--- config.mk ---
export PLATFORM = ihp-sg13g2
export DESIGN_NAME = encoding_block_mlane
export DESIGN_NICKNAME = d
export VERILOG_FILES = /design/src/rtl/encoding_block_mlane.sv
export SDC_FILE = /design/constraint.sdc
export NUM_CORES = 2
export LEC_CHECK = 0
export BUFFER_PORTS_ARGS = -buffer_cell sg13g2_buf_1
export CORE_MARGIN = 30
export CORE_UTILIZATION = 55
export DETAILED_ROUTE_END_ITERATION = 10
export PLACE_DENSITY = 0.9
export SLEW_MARGIN = 20
export SYNTH_ARGS = -nofsm -noshare
export SYNTH_HDL_FRONTEND = slang
export SYNTH_SLANG_ARGS = --single-unit
--- constraint.sdc ---
create_clock -name enc_clk -period 17.5 [get_ports enc_clk]
set_clock_uncertainty 0.1 [all_clocks]
set_input_delay 3.5 -clock enc_clk [delete_from_list [all_inputs] [get_ports enc_clk]]
set_output_delay 3.5 -clock enc_clk [all_outputs]
set_load 0.005 [all_outputs]
--- src/rtl/encoding_block_mlane.sv ---
// Multi-lane transmit encoder: gathers per-lane bytes into 66b/132b/bypass symbols and queues
// them in a first-word-fall-through FIFO. Optional popped-symbol counter under `ENC_STATS_EN.
module encoding_block_mlane #(
  parameter int LANES     = 2,
  parameter int SYM_DEPTH = 2
) (
  input  logic                  enc_clk,
  input  logic                  rst,
  input  logic                  enable,
  input  logic [1:0]            gen_speed,
  input  logic [3:0]            d_sel,
  input  logic                  in_valid,
  output logic                  in_ready,
  input  logic [LANES*8-1:0]    lane_tx,
  output logic [LANES*132-1:0]  sym_out,
  output logic                  sym_valid,
  input  logic                  sym_ready,
`ifdef ENC_STATS_EN
  output logic [15:0]           sym_count,
`endif
  output logic                  new_sym
);

  localparam int SW = LANES * 132;
  localparam int PW = $clog2(SYM_DEPTH);

  logic [3:0]    byte_cnt;
  logic [1:0]    mode_reg;
  logic          ctl_reg;
  logic [127:0]  asm_q [LANES];
  logic [SW-1:0] mem   [SYM_DEPTH];
  logic [PW:0]   wr_ptr, rd_ptr;

  logic [1:0]    cur_mode;
  logic [3:0]    last_idx;
  logic          cur_ctl;
  logic          fifo_full, fifo_empty;
  logic          accept, take, last_byte, push, pop;
  logic [SW-1:0] sym_next;
  logic [127:0]  payload;

  // The first byte of a symbol decides its format; later bytes follow the latched mode.
  always_comb begin
    cur_mode = (byte_cnt == 4'd0) ? gen_speed : mode_reg;
    cur_ctl  = (byte_cnt == 4'd0) ? (d_sel == 4'd8) : ctl_reg;
    case (cur_mode)
      2'd2:    last_idx = 4'd7;
      2'd1:    last_idx = 4'd15;
      default: last_idx = 4'd0;
    endcase
  end

  assign fifo_empty = (wr_ptr == rd_ptr);
  assign fifo_full  = (wr_ptr[PW] != rd_ptr[PW]) && (wr_ptr[PW-1:0] == rd_ptr[PW-1:0]);
  assign last_byte  = (byte_cnt == last_idx);
  assign in_ready   = !rst && enable && (gen_speed != 2'd3) && !(last_byte && fifo_full);
  assign accept     = in_valid && in_ready;
  assign take       = accept && (d_sel != 4'd9);
  assign push       = take && last_byte;
  assign pop        = sym_valid && sym_ready;
  assign sym_valid  = !fifo_empty;
  assign sym_out    = mem[rd_ptr[PW-1:0]];

  // Completed symbol includes the byte being accepted on this edge.
  always_comb begin
    sym_next = '0;
    payload  = '0;
    for (int l = 0; l < LANES; l++) begin
      payload = asm_q[l];
      payload[{byte_cnt, 3'b000} +: 8] = lane_tx[l*8 +: 8];
      case (cur_mode)
        2'd2:    sym_next[l*132 +: 132] = {66'b0, payload[63:0], cur_ctl ? 2'b10 : 2'b01};
        2'd1:    sym_next[l*132 +: 132] = {payload, cur_ctl ? 4'b0101 : 4'b1010};
        default: sym_next[l*132 +: 132] = {124'b0, lane_tx[l*8 +: 8]};
      endcase
    end
  end

  always_ff @(posedge enc_clk or posedge rst) begin
    if (rst) begin
      byte_cnt <= '0;
      mode_reg <= '0;
      ctl_reg  <= 1'b0;
      wr_ptr   <= '0;
      rd_ptr   <= '0;
      new_sym  <= 1'b0;
      for (int l = 0; l < LANES; l++) asm_q[l] <= '0;
    end else if (!enable) begin
      byte_cnt <= '0;
      mode_reg <= '0;
      ctl_reg  <= 1'b0;
      wr_ptr   <= '0;
      rd_ptr   <= '0;
      new_sym  <= 1'b0;
      for (int l = 0; l < LANES; l++) asm_q[l] <= '0;
    end else begin
      new_sym <= push;
      if (pop)  rd_ptr <= rd_ptr + (PW+1)'(1);
      if (push) wr_ptr <= wr_ptr + (PW+1)'(1);
      if (take) begin
        if (byte_cnt == 4'd0) begin
          mode_reg <= gen_speed;
          ctl_reg  <= (d_sel == 4'd8);
        end
        byte_cnt <= last_byte ? 4'd0 : byte_cnt + 4'd1;
        for (int l = 0; l < LANES; l++) asm_q[l][{byte_cnt, 3'b000} +: 8] <= lane_tx[l*8 +: 8];
      end
    end
  end

  // Storage is zeroed on reset so the head reads as zero before the first push.
  always_ff @(posedge enc_clk or posedge rst) begin
    if (rst) begin
      for (int i = 0; i < SYM_DEPTH; i++) mem[i] <= '0;
    end else if (push) begin
      mem[wr_ptr[PW-1:0]] <= sym_next;
    end
  end

`ifdef ENC_STATS_EN
  always_ff @(posedge enc_clk or posedge rst) begin
    if (rst)          sym_count <= '0;
    else if (!enable) sym_count <= '0;
    else if (pop)     sym_count <= sym_count + 16'd1;
  end
`endif

endmodule

==> metrics <==
Global Route Usage Sum about an eighth; Avg Synthesized Cell Area 21.1 um^2; failing checks fanout limit; Design Power 4.42 mW; routability cong. between 0.5 and 0.6; Max VDD drop 3.01 mV; htree depth 4; flop and latch count out of synthesis 796; worst-case clock buffer depth 3; Area Growth Syn to Fin 7.70%; DRT Pass-1 Iters 5; vias in the first global route 30900; Multi-input gate area 31400 um^2; Syn Nets about 3700; post-place setup slack 9.50 ns; period utilization approximately 46%; Slew Limit Fails 0; Final #Nets 4238; Metal4 wire len 14.6 mm; Well Taps 0; Max-slew headroom 71.9%; CTS tree built; Fin. Hold Viols 0; Top reg by flops mem; die height 433 um; max-fanout violation count 1; TritonCTS Buffers 117; register area share after synthesis 50.8%; Yosys cell types 37; core area 138000 um^2; Required @ worst endpoint 13.90 ns; fmax 125 MHz; layout cell share with drive strength beyond 1 about 3.6%; Final Cell Area 82600 um^2; Hold-fix buffers, CTS 0; FP Rows 98; Setup Buffers After CTS 0; post-cts resize count 0; port bufs approximately 300; global-route wire length before repair approximately 260 mm; Initial Util 55.5%; R2R Setup Slk 14.01 ns; CTS sink cnt 796; CP max FO 5; Post-DP Area 76700 um^2; Reg clk slew, reported paths 0.02 ns; Placed Instances ~4100; Mapped Cells 3628; RSZ-0062 raised after global routing no; dpl hpwl 135 mm; Final Util around 60%; pwr/cell area between 50 and 60 nW/um^2; total number of yosys warnings 1; Final WS setup about 9.5 ns; vias per std cell 7.41; top_reg_cell synth dfrbpq_1; ANT cells 0; actual slew at the worst max-slew pin 0.705 ns; Fill cells 6235; clk root buf buf_16; crit path time final 7.97 ns; max reg flops 528; CP Launch Type input pin; Routed WL 178 mm; worst min path class flop to flop; chip width roughly 430 um; DR WL Metal3 76.2 mm; area of the die between 150000 and 200000 um^2; largest registers mem: 528 flops, asm_q: 256 flops, byte_cnt: 4 flops; Residual DRC 0; setup TNS 0 ns; DR WL/cell 42.1 um; I/O Pins 294; worst hold margin roughly 0.19 ns; worst skew pair latency 0.36 ns; max-cap viol count 0; antenna viol nets, final 0; Post-Syn Area 76700 um^2; leakage power roughly 4100 nW; run status complete, but fails checks; DRT Metal2 WL 85.5 mm; Non-Filler Instances 4224; Remaining Overflow, GRT 0; final setup violation count 0; pin count of the biggest net entering global routing 17; Worst setup EP type primary output; kind of critical path input pin to primary output; vias 31300; crit path DAT 4.37 ns; Iter 0 DRT Violations around 2800; register area between 30000 and 40000 um^2; initial antenna violation count 1
## cell type report
cell class / count / share of cell area [%]
multi-input cells: 2424 / 38.1
flip-flops and latches: 796 / 47.2
inverters: 18 / 0.121
clock inverters: 3 / 0.0220
repair buffers: 854 / 7.50
clock buffers: 129 / 7.08
## critical path: stages
cell and delay [ns]:
buf_1 0.11, xor2_1 0.19, nor2_2 0.07, a21o_1 0.17
a21oi_1 0.19, buf_1 0.13
## cells in the mapped netlist, drive strengths merged (48+ instances only)
master     n  area (um^2)
and2     220         2000
a21o      64          813
a21oi    261         2370
nor2      53          406
nand2    339         2470
nand4     52          566
mux2    1032        18700
nor3      89          829
dfrbpq   796        39000
nand3     82          744
a22oi     48          521
buf      390         6160
o21ai     75          680
## cells in the final DEF, fill, tap and decap left out, types with 6 or more instances in the layout
cell type / netlist / routed
and2_1: 220 / 220
mux2_1: 1032 / 1032
buf_16: 51 / 129
nand3_1: 82 / 82
nor3_1: 86 / 86
inv_1: 17 / 19
dfrbpq_1: 796 / 796
nand2_1: 336 / 336
a21oi_1: 260 / 260
o21ai_1: 75 / 75
a22oi_1: 48 / 48
a221oi_1: 27 / 27
a21o_1: 64 / 64
nand2b_1: 32 / 32
buf_1: 101 / 854
nor2b_1: 10 / 10
and4_1: 11 / 11
nor2_1: 47 / 47
nand4_1: 52 / 52
nor2_2: 6 / 6
## final timing paths
path                                       start                      to  cells past startpoint
max in group asynchronous                    rst    mem[153]$_DFFE_PP0P_                      9
min in group asynchronous                    rst  asm_q[189]$_DFFE_PP0P_                      3
setup / recovery                    gen_speed[0]                in_ready                      6
hold reg to reg            asm_q[48]$_DFFE_PP0P_   asm_q[48]$_DFFE_PP0P_                      2
setup reg to reg           rd_ptr[0]$_DFFE_PP0P_    mem[355]$_DFFE_PP0P_                     11
hold / removal             asm_q[48]$_DFFE_PP0P_   asm_q[48]$_DFFE_PP0P_                      2
## layer usage
layer	vias to the layer above	GRT usage [%]	part of all wire (%)
Metal1	14500	-	-
Metal2	14800	29.1	48
Metal3	1858	18.3	43
Metal4	145	1.20	8.2
Metal5	-	0.116	0.76
## cells by family (layout without fill, tap and decap cells)
logic type,count (synthesis),count (layout),share of synthesized area (%)
buffers and inverters,408,1004,8.16
AOI/OAI and AO/OA,475,475,6.23
muxes,1032,1032,24.4
xor gates and xnor gates,8,8,0.151
DFF,796,796,50.8
and+or+nand+nor,909,909,10.2
## power by group
| group | internal [mW] | total (mW) | switching [mW] |
|---|---|---|---|
| Combinational | 0.102 | 0.252 | 0.150 |
| Clock | 1.07 | 1.62 | 0.549 |
| Sequential | 2.53 | 2.54 | 0.0183 |
(Power assumes the default switching activity.)
